### src/rtl/cpu_control_sequencer_pkg.sv
// Shared definitions for the multi-cycle control sequencer: state encoding,
// opcode values, opcode-class groups and instruction field extractors.
package cpu_control_sequencer_pkg;

   typedef enum logic [2:0] {
      ST_FETCH  = 3'd0,
      ST_DECODE = 3'd1,
      ST_EXEC   = 3'd2,
      ST_MEM    = 3'd3,
      ST_HALT   = 3'd4
   } state_t;

   typedef enum logic [2:0] {
      CL_ALU,
      CL_IMM,
      CL_LD,
      CL_ST,
      CL_BRZ,
      CL_JMP,
      CL_HALT,
      CL_ILLEGAL
   } op_class_t;

   localparam logic [6:0] OP_LD   = 7'b0010000;
   localparam logic [6:0] OP_ST   = 7'b0100000;
   localparam logic [6:0] OP_BRZ  = 7'b1100000;
   localparam logic [6:0] OP_JMP  = 7'b1110000;
   localparam logic [6:0] OP_HALT = 7'b1111111;

   localparam logic [1:0] GRP_ALU = 2'b00;
   localparam logic [1:0] GRP_IMM = 2'b10;

   function automatic logic [6:0] op_field(input logic [15:0] ir);
      return ir[15:9];
   endfunction

   function automatic logic [2:0] dr_field(input logic [15:0] ir);
      return ir[8:6];
   endfunction

   function automatic logic [2:0] sa_field(input logic [15:0] ir);
      return ir[5:3];
   endfunction

   function automatic logic [2:0] sb_field(input logic [15:0] ir);
      return ir[2:0];
   endfunction

endpackage

### src/rtl/cpu_instr_decoder.sv
// Combinational instruction decode: opcode class, ALU function, zero-extended
// immediate and sign-extended 6-bit branch offset.
module cpu_instr_decoder
   import cpu_control_sequencer_pkg::*;
#(
   parameter int PC_W   = 8,
   parameter int DATA_W = 16
) (
   input  logic [15:0]             ir,
   output op_class_t               op_class,
   output logic [4:0]              fs,
   output logic [DATA_W-1:0]       imm,
   output logic signed [PC_W-1:0]  br_off
);

   logic [6:0]        op;
   logic signed [5:0] off6;

   assign op   = op_field(ir);
   assign fs   = op[4:0];
   assign imm  = {{(DATA_W-3){1'b0}}, sb_field(ir)};
   assign off6 = {dr_field(ir), sb_field(ir)};
   assign br_off = {{(PC_W-6){off6[5]}}, off6};

   // Exact opcodes take priority over the ALU/IMM groups they fall inside.
   always_comb begin
      op_class = CL_ILLEGAL;
      if (op == OP_LD)
         op_class = CL_LD;
      else if (op == OP_ST)
         op_class = CL_ST;
      else if (op == OP_BRZ)
         op_class = CL_BRZ;
      else if (op == OP_JMP)
         op_class = CL_JMP;
      else if (op == OP_HALT)
         op_class = CL_HALT;
      else if (op[6:5] == GRP_ALU)
         op_class = CL_ALU;
      else if (op[6:5] == GRP_IMM)
         op_class = CL_IMM;
   end

endmodule

### src/rtl/cpu_control_sequencer.sv
// Multi-cycle control FSM: owns PC and IR, sequences FETCH/DECODE/EXEC/MEM/HALT
// and drives register-file, ALU and memory-handshake controls.
module cpu_control_sequencer
   import cpu_control_sequencer_pkg::*;
#(
   parameter int              PC_W     = 8,
   parameter int              DATA_W   = 16,
   parameter logic [PC_W-1:0] RESET_PC = '0
) (
   input  logic              clk,
   input  logic              reset,
   output logic [PC_W-1:0]   imem_addr,
   output logic              imem_req,
   input  logic              imem_ready,
   input  logic [15:0]       instr,
   input  logic              zero_flag,
   input  logic [DATA_W-1:0] a_data,
   output logic [2:0]        AA,
   output logic [2:0]        BB,
   output logic [2:0]        DA,
   output logic              RW,
   output logic              MB,
   output logic              MD,
   output logic [4:0]        FS,
   output logic              dmem_req,
   output logic              MW,
   input  logic              dmem_ack,
   output logic [DATA_W-1:0] imm,
   output logic              halted,
   output logic              illegal_op
);

   state_t                  state;
   logic [PC_W-1:0]         pc;
   logic [15:0]             ir;
   op_class_t               op_class;
   logic [4:0]              dec_fs;
   logic [DATA_W-1:0]       dec_imm;
   logic signed [PC_W-1:0]  br_off;
   logic [PC_W-1:0]         pc_inc;
   logic                    unused_a_data;

   assign pc_inc        = pc + PC_W'(1);
   assign unused_a_data = ^a_data[DATA_W-1:PC_W];

   cpu_instr_decoder #(
      .PC_W   (PC_W),
      .DATA_W (DATA_W)
   ) u_decoder (
      .ir       (ir),
      .op_class (op_class),
      .fs       (dec_fs),
      .imm      (dec_imm),
      .br_off   (br_off)
   );

   always_ff @(posedge clk) begin
      if (reset) begin
         state <= ST_FETCH;
         pc    <= RESET_PC;
         ir    <= '0;
      end else begin
         case (state)
            ST_FETCH: begin
               if (imem_ready) begin
                  ir    <= instr;
                  state <= ST_DECODE;
               end
            end
            ST_DECODE: state <= ST_EXEC;
            ST_EXEC: begin
               case (op_class)
                  CL_LD, CL_ST: state <= ST_MEM;
                  CL_BRZ: begin
                     pc    <= zero_flag ? pc + $unsigned(br_off) : pc_inc;
                     state <= ST_FETCH;
                  end
                  CL_JMP: begin
                     pc    <= a_data[PC_W-1:0];
                     state <= ST_FETCH;
                  end
                  CL_HALT: state <= ST_HALT;
                  default: begin
                     pc    <= pc_inc;
                     state <= ST_FETCH;
                  end
               endcase
            end
            ST_MEM: begin
               if (dmem_ack) begin
                  pc    <= pc_inc;
                  state <= ST_FETCH;
               end
            end
            ST_HALT: state <= ST_HALT;
            default: state <= ST_FETCH;
         endcase
      end
   end

   // Outputs are gated by reset so requests and writes drop in the reset cycle itself.
   always_comb begin
      imem_addr  = pc;
      imem_req   = 1'b0;
      AA         = '0;
      BB         = '0;
      DA         = '0;
      RW         = 1'b0;
      MB         = 1'b0;
      MD         = 1'b0;
      FS         = '0;
      dmem_req   = 1'b0;
      MW         = 1'b0;
      imm        = '0;
      halted     = 1'b0;
      illegal_op = 1'b0;
      if (reset) begin
         imem_addr = RESET_PC;
      end else begin
         if (state inside {ST_DECODE, ST_EXEC, ST_MEM}) begin
            AA  = sa_field(ir);
            BB  = sb_field(ir);
            DA  = dr_field(ir);
            imm = dec_imm;
         end
         case (state)
            ST_FETCH: imem_req = 1'b1;
            ST_EXEC: begin
               case (op_class)
                  CL_ALU: begin
                     FS = dec_fs;
                     RW = 1'b1;
                  end
                  CL_IMM: begin
                     FS = dec_fs;
                     MB = 1'b1;
                     RW = 1'b1;
                  end
                  CL_LD: dmem_req = 1'b1;
                  CL_ST: begin
                     dmem_req = 1'b1;
                     MW       = 1'b1;
                  end
                  CL_ILLEGAL: illegal_op = 1'b1;
                  default: ;
               endcase
            end
            ST_MEM: begin
               dmem_req = 1'b1;
               MW       = (op_class == CL_ST);
               if (dmem_ack && op_class == CL_LD) begin
                  RW = 1'b1;
                  MD = 1'b1;
               end
            end
            ST_HALT: halted = 1'b1;
            default: ;
         endcase
      end
   end

endmodule

### config.mk
export PLATFORM = asap7
export DESIGN_NAME = cpu_control_sequencer
export DESIGN_NICKNAME = d
export VERILOG_FILES = /design/src/rtl/cpu_control_sequencer_pkg.sv /design/src/rtl/cpu_instr_decoder.sv /design/src/rtl/cpu_control_sequencer.sv
export SDC_FILE = /design/constraint.sdc
export NUM_CORES = 1
export LEC_CHECK = 0
export BUFFER_PORTS_ARGS = -buffer_cell BUFx2_ASAP7_75t_R
export CAP_MARGIN = 5
export CORE_MARGIN = 1
export CORE_UTILIZATION = 54
export CORNER = WC
export DETAILED_ROUTE_END_ITERATION = 16
export GPL_ROUTABILITY_DRIVEN = 0
export PLACE_DENSITY = 0.89
export SKIP_LAST_GASP = 1
export SYNTH_ARGS = -nofsm -noshare
export SYNTH_HDL_FRONTEND = slang
export SYNTH_SLANG_ARGS = --single-unit
### constraint.sdc
# times in ps, capacitances in fF
create_clock -name clk -period 570 [get_ports clk]
set_input_delay 114 -clock clk [delete_from_list [all_inputs] [get_ports clk]]
set_output_delay 114 -clock clk [all_outputs]
set_load 1 [all_outputs]
# Word level (Yosys, flattened, before mapping)
# Cells that the tools add are included.
dict set report word_totals {
  reg_bits 27
  in_bits 37
  out_inout_bits 46
  elab_cells 86
}
dict set report op_classes {
  n_addsub 2
  eq_ne 20
  n_mux 49
  reduce_logical 12
}
# op n
set op_table {}
lappend op_table {{two-way mux 3 bit} 17}
lappend op_table {{two-way mux 8 bit} 3}
lappend op_table {{case mux 8 bit (3 select lines)} 1}
lappend op_table {{equality test 7 bit (second input constant)} 3}
lappend op_table {{two-way mux 1 bit} 19}
lappend op_table {{case mux 8 bit (2 select lines)} 1}
lappend op_table {{equality test 3 bit (second input constant)} 5}
lappend op_table {{two-way mux 5 bit} 3}
lappend op_table {{case mux 3 bit (5 select lines)} 1}
lappend op_table {{equality test 3 x 2 -> 1 bit (second input constant)} 4}
lappend op_table {{adder 8 x 1 -> 8 bit (second input constant)} 1}
lappend op_table {{adder 8 bit} 1}
lappend op_table {{equality test 7 x 5 -> 1 bit (second input constant)} 1}
lappend op_table {{equality test 7 x 6 -> 1 bit (second input constant)} 1}
lappend op_table {{equality test 3 x 1 -> 1 bit (second input constant)} 2}
lappend op_table {{zero test 3 bit} 2}
lappend op_table {{!= test 2 bit (second input constant)} 3}
lappend op_table {{case mux 1 bit (2 select lines)} 3}
lappend op_table {{case mux 3 bit (2 select lines)} 1}
lappend op_table {{AND reduction 2 bit} 2}
lappend op_table {{OR reduction 2 bit} 2}
lappend op_table {{AND reduction 3 bit} 1}
lappend op_table {{nonzero test 3 bit} 1}
lappend op_table {{OR reduction 3 bit} 1}
lappend op_table {{other kinds (4)} 4}

# Logic depth before layout (Yosys ltp)
# Gate-level depths: netlist (run 1).
dict set report depth {
  word_depth 13
  depth_mapped 10
  ltp_nobuf 8
}

# Cells and area by module
# Synthesis (run 1) repeated with hierarchy kept, for this count alone.
dict set report unflattened {
  hier_cells 385
  area_unflattened_um2 41.043
}
# module instances cells_per_inst area_per_inst_um2 seq_area_each_um2
set by_module_without_submodules {}
lappend by_module_without_submodules {cpu_control_sequencer 1 341 37.558 7.873}
lappend by_module_without_submodules {cpu_instr_decoder 1 44 3.485 0.000}

# Least setup slack after synthesis (run 1)
# No wires, ideal clock.
dict set report synth_timing {
  path_type {register to output}
  from {reg ir[12]}
  to {out RW}
  arrival_time_ps 405.3
  path_slack_ps 50.7
  path_stages_with_launch 7
  n_path_buf 0
  path_cell_list {DFFHQNx1 -> OR4x2 -> NAND2x1 -> OA211x2 -> AO21x1 -> AND4x2 -> OR2x2}
}
dict set report synth_via {
  elab_chain_cells 11
  word_cells_on_any_way 19
  cone_classes {7 x eq/ne; 9 x mux; 3 x reduce/logical}
}
# element line
set synth_rtl {}
lappend synth_rtl {{from (decl)} cpu_control_sequencer.sv:35} ;# logic [15:0] ir;
lappend synth_rtl {{from (signal assigned)} cpu_control_sequencer.sv:66} ;# ir <= instr;
lappend synth_rtl {{equality test 7 bit} cpu_instr_decoder.sv:36} ;# else if (op == OP_HALT)
lappend synth_rtl {{two-way mux 3 bit} cpu_instr_decoder.sv:36}
lappend synth_rtl {{two-way mux 3 bit} cpu_instr_decoder.sv:34} ;# else if (op == OP_JMP)
lappend synth_rtl {{two-way mux 3 bit} cpu_instr_decoder.sv:32} ;# else if (op == OP_BRZ)
lappend synth_rtl {{two-way mux 3 bit} cpu_instr_decoder.sv:30} ;# else if (op == OP_ST)
lappend synth_rtl {{two-way mux 3 bit (*)} cpu_instr_decoder.sv:28} ;# if (op == OP_LD)
lappend synth_rtl {{equality test 3 x 1 -> 1 bit (tied with other cells)} cpu_control_sequencer.sv:129} ;# case (op_class)
lappend synth_rtl {{OR reduction 2 bit (no source line) / logical AND 1 bit (equally long branches)} -}
lappend synth_rtl {{two-way mux 1 bit, on equally long branches} {cpu_control_sequencer.sv:129, cpu_control_sequencer.sv:151}}
lappend synth_rtl {{case mux 1 bit (2 select lines) (*)} cpu_control_sequencer.sv:126} ;# case (state)
lappend synth_rtl {{two-way mux 1 bit (*)} cpu_control_sequencer.sv:117} ;# if (reset) begin
lappend synth_rtl {{to (decl)} cpu_control_sequencer.sv:21} ;# output logic RW,
# Mark *: on every way between the ends. The rest lies on a longest branch, timed or not.

# Worst setup path in the final report (run 1)
# Ends and elaborated chain as after synthesis.

==> results of run 1 <==
-- registers in the layout, indices dropped and copies added (netlist names) --
signal,cells
ir,16
pc,8
state,3
-- layout make-up --
type,instances,area [µm²]
clock buffers,4,0.656
fillers,382,24.7
inverters,17,0.773
multi-input cells,210,23.6
flip-flops and latches,27,7.87
well taps,60,1.75
tie cells,13,0.569
repair buffers,96,7.03
-- timing repair --
item	4_1_cts	5_1_grt
pin swaps	3	1
hold endpoints to repair	0	0
gates cloned	0	0
setup buffers	13	7
setup endpoints to repair	7	11
resized for setup	3	4
-- per-stage QoR --
stage          worst slack (ps)  cells
2_1_floorplan              50.7    328
3_3_place_gp               59.5    403
3_5_place_dp               58.4    403
4_1_cts                   -9.84    420
5_1_grt                   -27.8    427
6_report                  -18.5    427
-- power by group --
| group | switching (µW) | internal (µW) |
|---|---|---|
| sequential | 5.71 | 48.8 |
| combinational | 21.4 | 23.6 |
| clock | 14.9 | 18.1 |
-- logic make-up after synthesis --
kind of cell / after synthesis / share of synthesized area, %
and+or+nand+nor: 116 / 30.6
DFF: 27 / 21.1
xor gates and xnor gates: 15 / 6.49
AOI/OAI and AO/OA: 75 / 24.4
adders and majority gates: 4 / 1.60
other: 1 / 0.117
buffers and inverters: 78 / 15.7
-- Yosys cell counts, drive strengths merged --
master and instances:
BUF 61, NOR2 31, DFFHQN 27, OA211 27, NAND2 22, INV 17
AO21 15, AND2 12, OR3 12, AND3 11, AOI21 10, XNOR2 8
AND4 7, OR2 7, XOR2 7, OAI21 5, AND5 4, OR4 4
AO32 3, MAJ 3, OA21 3, OR5 3, AO221 2, AOI211 2
AOI221 2, NAND3 2, OA222 2, OA31 2, FA 1, NOR3 1
OA221 1, OA22 1, TIELO 1
-- worst min-delay path by stage --
stage                   start  slack (ps)        to  cells after the start
finish              instr[15]          65    ir[15]                      2
global route        instr[15]          62    ir[15]                      2
CTS                  instr[9]          66     ir[9]                      2
detailed placement     ir[14]         128  state[2]                      2
global placement       ir[14]         126  state[2]                      2
floorplan               pc[6]         119     pc[6]                      2
-- worst max-delay path: cells and delay by family (launching register included) --
kind / cells / cell delay, ps
AO/OA/AOI/OAI: 2 / 71
flip-flops: 1 / 112
AND/OR/NAND/NOR: 4 / 185
buffers and inverters: 1 / 24
-- per-layer routing --
| layer | wire length (µm) | GRT usage (%) | vias to the layer above |
|---|---|---|---|
| M7 | 0 | 0 | - |
| M3 | 414 | 18.9 | 233 |
| M4 | 93 | 2.81 | 44 |
| M1 | - | - | 1153 |
| M6 | 0 | 0 | 0 |
| M2 | 272 | 18.3 | 1588 |
| M5 | 36 | 2.73 | 0 |
==> results.yml, run 1 <==
cells_and_area:
  stdcell_area_um2: 42.3
  area_growth_pct: 13.3
  final_cell_mix: "97 x BUFx2, 30 x NOR2x1, 27 x OA211x2, 27 x DFFHQNx1, 21 x NAND2x1"
  fin_nets: 406
  drive_gt1_share_pct: 51.2
  antenna_cells: 0
  final_util_pct: 63.2
  mostFrequentLayoutCell: "BUFx2"
pwr:
  ir_worst_vdd_mv: 1.44
  power_density_nw_per_um2: 3150
  leakage_uw: 0.540
  finalPower_uw: 133
timing:
  setup_violations: 1
  worst_pin_slew_ps: 165
  period_share_pct: 103
  slew_headroom_pct: 48.5
  hold_violations: 0
  post-route-min-period_ps: 589
  final_max_slew_viol_count: 0
  fmax_mhz: 1700
  rsz0062_at_grt: "true"
  whs_ps: 65.0
  setup_ws_ps: -18.5
  finalClockSkew_ps: 10.7
  finalSetupTns_ps: -18.5
critical_path:
  regToRegSetupSlack_ps: 62
  cp-end-kind: "output pin"
  start_kind: "register"
  critical_path.max_stage_delay_ps: 112
  crit_required_ps: 456
  r2r_end: "pc[4]"
  cp.arrival_ps: 475
  crit_path_max_fanout: 4
  path_cells: "OR4x2 > NAND2x1 > OA211x2 > AO21x1 > AND4x2 > OR2x2 > BUFx3"
  reg2reg_depth: 10
  crit_path_top_delay_cell: "DFFHQNx1"
  timing.rr.start: "ir[12]"
  crit_end: "RW"
  cp-startpoint: "ir[12]"
  crit_type: "register to output pin"
clock_network:
  htreeDepth: 1
  cts_tree: "done"
  clock_sinks: 27
  clockBufferDepth: 2
  cts_made_buffers: 3
  cts_hold_buf: 0
  clockRootBuffer: "BUFx2"
  clk_latency_ps: 82
  cts.clk_slew.worst_paths_ps: 84
placed_design:
  dp_hpwl_um: 625
  port_buffers: 61
  dpl_cell_area_um2: 40.0
logic_synthesis:
  ys_seq_area_share_pct: 21.1
  avgSynthCellArea_um2: 0.118
  yosysTopAreaCell: "DFFHQNx1"
  synthDistinctLibCells: 45
  netlist_top_cells_area: "DFFHQNx1 21%, BUFx2 9.2%, OA211x2 8.4%"
  synthCells: 316
  syn_area_um2: 37.3
  synth.yosys.warnings: 1
  ys_ff_latch: 27
  synth_top_area_share_pct: 21.1
floorplanning:
  dieArea_um2: 106
  die_h_um: 10.3
  core_area_um2: 66.9
  die_w_um: 10.3
  start_util_pct: 55.7
  row_count: 30
  pin_count: 83
global_routing:
  overflow: 0
  grt_max_degree: 27
  grt_usage_pct: 8.87
  first_global_vias: 2827
  grt_pass1_wl_mm: 1.26
drt:
  ant_nets: 0
  wl_um: 816
  first_pass_iters: 4
  vias_per_cell: 7.07
  via_count: 3018
  wire_per_inst_um: 1.91
  drc: 0
  detail_route.iter0.violations: 54
min_path:
  hp-class: "primary input to register"
run:
  maxCapViolCount: 0
run_status:
  violations: "negative setup slack"
  status: "complete, but fails checks"
(Power assumes the default switching activity.)
==> inputs of run 2 (changes only) <==
- CORE_UTILIZATION: 54 -> 49
- PLACE_DENSITY: 0.89 -> 0.85
- clock period: 570 -> 480 ps (I/O delays scaled with it)
==> results.yml, run 2 (same netlist as run 1, synthesis figures left out) <==
run_status:
  status: "complete, but fails checks"
  violations: "negative setup slack"
cells_and_area:
  antenna_cells: 0
  multi_input_area_um2: 24.5
  fin_nets: 428
  mostFrequentLayoutCell: "BUFx2"
  area_growth_pct: 21.5
  fill_cells: 386
  largest_reg_flops: 16
  regArea_um2: 7.87
  regMostFlops: "ir"
  final_cell_mix: "90 x BUFx2, 27 x OA211x2, 27 x DFFHQNx1, 27 x BUFx3, 26 x NOR2x1"
  reg_top3: "ir (16), pc (8), state (3)"
  drive_gt1_share_pct: 55.8
global_routing:
  grt_usage_pct: 9.12
  grt_util_m3_pct: 19.4
  first_global_vias: 3003
  grt_max_degree: 18
  grt_util_m2_pct: 19.0
  grt.busiest_layer: "M3"
  overflow: 0
  grt_pass1_wl_mm: 1.34
  gr-usage-m4_pct: 3.21
timing:
  fmax_mhz: 1770
  finalClockSkew_ps: 11.1
  period_share_pct: 117
  setup_violations: 17
  rsz0062_at_grt: "true"
  finalSetupTns_ps: -414
  setup_ws_ps: -83.6
  worst_pin_slew_ps: 108
  slew_headroom_pct: 66.1
  final_max_slew_viol_count: 0
  post-route-min-period_ps: 564
  hold_violations: 0
critical_path:
  crit_path_max_fanout: 3
  crit_type: "register to output pin"
  cp.arrival_ps: 468
  crit_required_ps: 384
  crit_path_top_delay_cell: "DFFHQNx1"
  path_cells: "OR4x2 > NAND2x2 > OA211x2 > AO21x1 > AND4x2 > OR2x2 > BUFx3"
  cp-end-kind: "output pin"
  start_kind: "register"
  critical_path.max_stage_delay_ps: 104
drt:
  first_pass_iters: 4
  drc: 0
  wl_um: 871
  vias_per_cell: 6.90
  wire_per_inst_um: 1.92
  detail_route.iter0.violations: 56
  via_count: 3126
  ant_nets: 0
pwr:
  leakage_uw: 0.617
  ir_worst_vdd_mv: 1.37
  finalPower_uw: 164
  power_density_nw_per_um2: 3620
placed_design:
  dp_hpwl_um: 652
  port_buffers: 61
clock_network:
  cts_made_buffers: 3
  cts_hold_buf: 0
  cts_tree: "done"
  clockBufferDepth: 2
  clock_sinks: 27
  htreeDepth: 1
  cts.clk_slew.worst_paths_ps: 85
  clk_latency_ps: 84
  clockRootBuffer: "BUFx2"
floorplanning:
  die_w_um: 10.7
  dieArea_um2: 115
  start_util_pct: 49.7
  row_count: 32
  core_area_um2: 75.1
  pin_count: 83
  die_h_um: 10.7
run:
  maxCapViolCount: 0
min_path:
  hp-class: "primary input to register"
## run 2: changes by cell type in the layout (fill, tap and decap cells not counted), moves of 2 or more
cell,previous run,this run
NAND2x1,21,18
AND2x4,1,3
NOR2x1,30,26
BUFx6f,0,3
NOR2x2,1,5
NAND2x2,1,4
AND3x4,0,2
AND2x2,11,9
BUFx2,97,90
BUFx3,2,27
## run 2: per-stage QoR
stage	hold slack, ps	std cells	util, %	area [µm²]	setup slack (ps)
2_1_floorplan	119	328	-	37.9	-7.42
3_3_place_gp	123	428	55.6	41.8	17.0
3_5_place_dp	123	428	55.6	41.8	14.5
4_1_cts	47.0	448	59.2	44.5	-79.3
5_1_grt	42.0	453	60.3	45.3	-94.5
6_report	44.7	453	60.3	45.3	-83.6
## run 2: metal layers
layer | wire (µm) | share of wire (%) | vias up
M1 | - | - | 1199
M2 | 293 | 34 | 1644
M3 | 438 | 50 | 236
M4 | 103 | 12 | 47
M5 | 36 | 4.1 | 0
M6 | 0 | 0 | 0
M7 | 0 | 0 | -
## run 2: final cells by class
type                            instances  share of cell area (%)
Multi-Input combinational cell        211                    54.0
Sequential cell                        27                    17.4
Tap cell                               64                    4.12
Timing Repair Buffer                  117                    20.2
Clock buffer                            4                    1.45
Inverter                               17                    1.67
Tie cell                               13                    1.25
## run 2: critical path, delay by kind of cell (launching register included)
kind	cells	cell delay [ps]
buffers and inverters	1	24
DFF	1	104
and+or+nand+nor	4	187
AOI/OAI and AO/OA	2	69
## run 2: path summary, 6_finish.rpt
kind / startpoint / to / slack (ps) / depth (start not counted)
hold reg to reg: ir[14] / state[2] / 121 / 2
setup reg to reg: ir[11] / pc[7] / -12 / 9
hold / removal: instr[6] / ir[6] / 45 / 2
setup / recovery: ir[11] / RW / -84 / 7
## run 2: report_power, final
group / switching, µW / internal [µW]
combinational: 29.7 / 31.8
sequential: 4.26 / 58.0
clock: 18.2 / 21.5
## run 2: what timing repair did
item	CTS	global route
endpoints found under the setup margin	26	31
gates resized for setup	28	14
pin swaps	13	2
gates cloned	1	0
setup buffers	15	5
==> inputs of run 3 (changes only) <==
- ABC_AREA: not set -> 1
- CORE_UTILIZATION: 49 -> 50
- PLACE_DENSITY: 0.85 -> 0.86
==> results.yml, run 3 <==
run_status:
  status: "complete, but fails checks"
  violations: "negative setup slack"
critical_path:
  cp.arrival_ps: 475
  regToRegSetupSlack_ps: -17
  crit_required_ps: 384
  timing.rr.start: "ir[11]"
  start_kind: "register"
  crit_type: "register to output pin"
  cp-startpoint: "ir[11]"
  crit_path_max_fanout: 7
  cp-end-kind: "output pin"
drt:
  first_pass_iters: 3
  via_count: 3206
  wire_per_inst_um: 1.65
  vias_per_cell: 6.14
  detail_route.iter0.violations: 41
  wl_um: 860
  ant_nets: 0
  drc: 0
pwr:
  power_density_nw_per_um2: 3370
  leakage_uw: 0.658
  ir_worst_vdd_mv: 1.31
  finalPower_uw: 166
clock_network:
  clockRootBuffer: "BUFx2"
  htreeDepth: 1
  clockBufferDepth: 2
  cts_tree: "done"
  clk_latency_ps: 81
  cts_made_buffers: 3
  clock_sinks: 27
  cts_hold_buf: 0
  cts.clk_slew.worst_paths_ps: 79
cells_and_area:
  final_util_pct: 61.7
  mostFrequentLayoutCell: "BUFx2"
  final_cell_mix: "88 x BUFx2, 51 x NAND2x1, 47 x INVx1, 33 x NOR2x1, 32 x AOI21x1"
  drive_gt1_share_pct: 43.0
  area_growth_pct: 20.9
  largest_reg_flops: 16
  antenna_cells: 0
  reg_top3: "ir (16), pc (8), state (3)"
  fin_nets: 495
  regMostFlops: "ir"
floorplanning:
  die_w_um: 11.0
  dieArea_um2: 122
  pin_count: 83
  core_area_um2: 79.9
  start_util_pct: 51.0
  die_h_um: 11.0
  row_count: 33
timing:
  slew_headroom_pct: 51.2
  hold_violations: 0
  final_max_slew_viol_count: 0
  worst_pin_slew_ps: 156
  setup_violations: 16
  period_share_pct: 119
  post-route-min-period_ps: 571
  setup_ws_ps: -90.5
  fmax_mhz: 1750
  rsz0062_at_grt: "true"
  finalClockSkew_ps: 7.91
  whs_ps: 48.7
logic_synthesis:
  synth_common_cells: "52 x NAND2x1, 50 x INVx1, 44 x BUFx2"
  avgSynthCellArea_um2: 0.108
  ys.flop_type: "DFFHQNx1"
  syn_area_um2: 40.8
  yosysMostFrequentCell: "NAND2x1"
  async_flop_share_pct: 0
  synth_top_area_share_pct: 19.3
  ys_ff_latch: 27
  ys_seq_area_share_pct: 19.3
  yosysTopAreaCell: "DFFHQNx1"
  synth.yosys.warnings: 1
  synthDistinctLibCells: 35
  synthCells: 379
  netlist_top_cells_area: "DFFHQNx1 19%, NAND2x1 11%, AOI21x1 9.2%"
min_path:
  hp-class: "primary input to register"
  worstHoldStart: "instr[15]"
placed_design:
  pre_cts_ws_ps: 2.10
  dp_hpwl_um: 689
  port_buffers: 61
global_routing:
  overflow: 0
  grt_usage_pct: 8.55
  grt_util_m3_pct: 19.1
  grt_util_m2_pct: 17.2
  gr-usage-m4_pct: 2.76
  first_global_vias: 3138
  grt.busiest_layer: "M3"
  grt_max_degree: 29
  grt_pass1_wl_mm: 1.37
run:
  maxCapViolCount: 0
run 3: changes by cell type after synthesis, sizes merged, moves of 5 or more:
cell	delta
OR2	-7
AND4	-5
NOR2	+11
INV	+38
AND3	+8
OAI21	+14
BUF	-11
NAND2	+35
OR3	-9
AOI21	+22
OA211	-11
AO21	-8
run 3: cell type report:
class	instances	area, µm²
Inverter	55	2.61
Fill cell	413	30.6
Clock buffer	3	0.219
Multi-Input combinational cell	247	27.2
Tie cell	13	0.569
Timing Repair Buffer	110	8.76
Tap cell	66	1.92
Clock inverter	1	0.117
Sequential cell	27	7.87
run 3: through the flow:
step | TNS [ps] | std cells | area, µm²
3_5_place_dp | 0 | 492 | 45.9
6_report | -933 | 522 | 49.3
5_1_grt | -1196 | 522 | 49.3
2_1_floorplan | 0 | 391 | 41.3
4_1_cts | -817 | 514 | 48.0
3_3_place_gp | 0 | 492 | 45.9
run 3: final timing paths:
| path | to | depth (start not counted) |
|---|---|---|
| max | RW | 9 |
| min | ir[15] | 2 |
| max reg2reg | pc[3] | 13 |
| min reg2reg | ir[3] | 2 |
run 3: power by group:
part	internal, µW	switching (µW)	total, µW
registers	58.8	6.92	65.8
clock network	6.52	17.7	24.2
logic	36.6	39.1	76.3
run 3: critical path, cell delays in order (launching register included):
cell and delay, ps:
DFFHQNx1 111, NAND2x2 33, NOR2x2 26, NAND2x1 21, AOI21x1 29, INVx1 26
AND4x2 70, INVx1 25, NAND2x1 21, BUFx2 29
run 3: cells by family (layout without fill, tap and decap cells):
group	after synthesis	after routing	share of synthesized area, %
other	1	13	0.107
DFF	27	27	19.3
buffers and inverters	105	169	15.3
adders and majority gates	1	1	0.501
AOI/OAI and AO/OA	83	83	23.4
and+or+nand+nor	147	148	35.4
xor gates and xnor gates	15	15	5.90
run 3: routing by layer:
metal	vias to the layer above	wire length (µm)
M1	1317	-
M2	1667	290
M3	178	450
M4	44	87
M5	0	31
M6	0	0
M7	-	0
run 3: repair_timing:
| item | 4_1_cts | 5_1_grt |
|---|---|---|
| endpoints found under the setup margin | 23 | 23 |
| resized for setup | 21 | 11 |
| pin swaps | 13 | 5 |
| cloned | 1 | 0 |
| endpoints found under the hold margin | 0 | 0 |
| setup buffers | 17 | 12 |
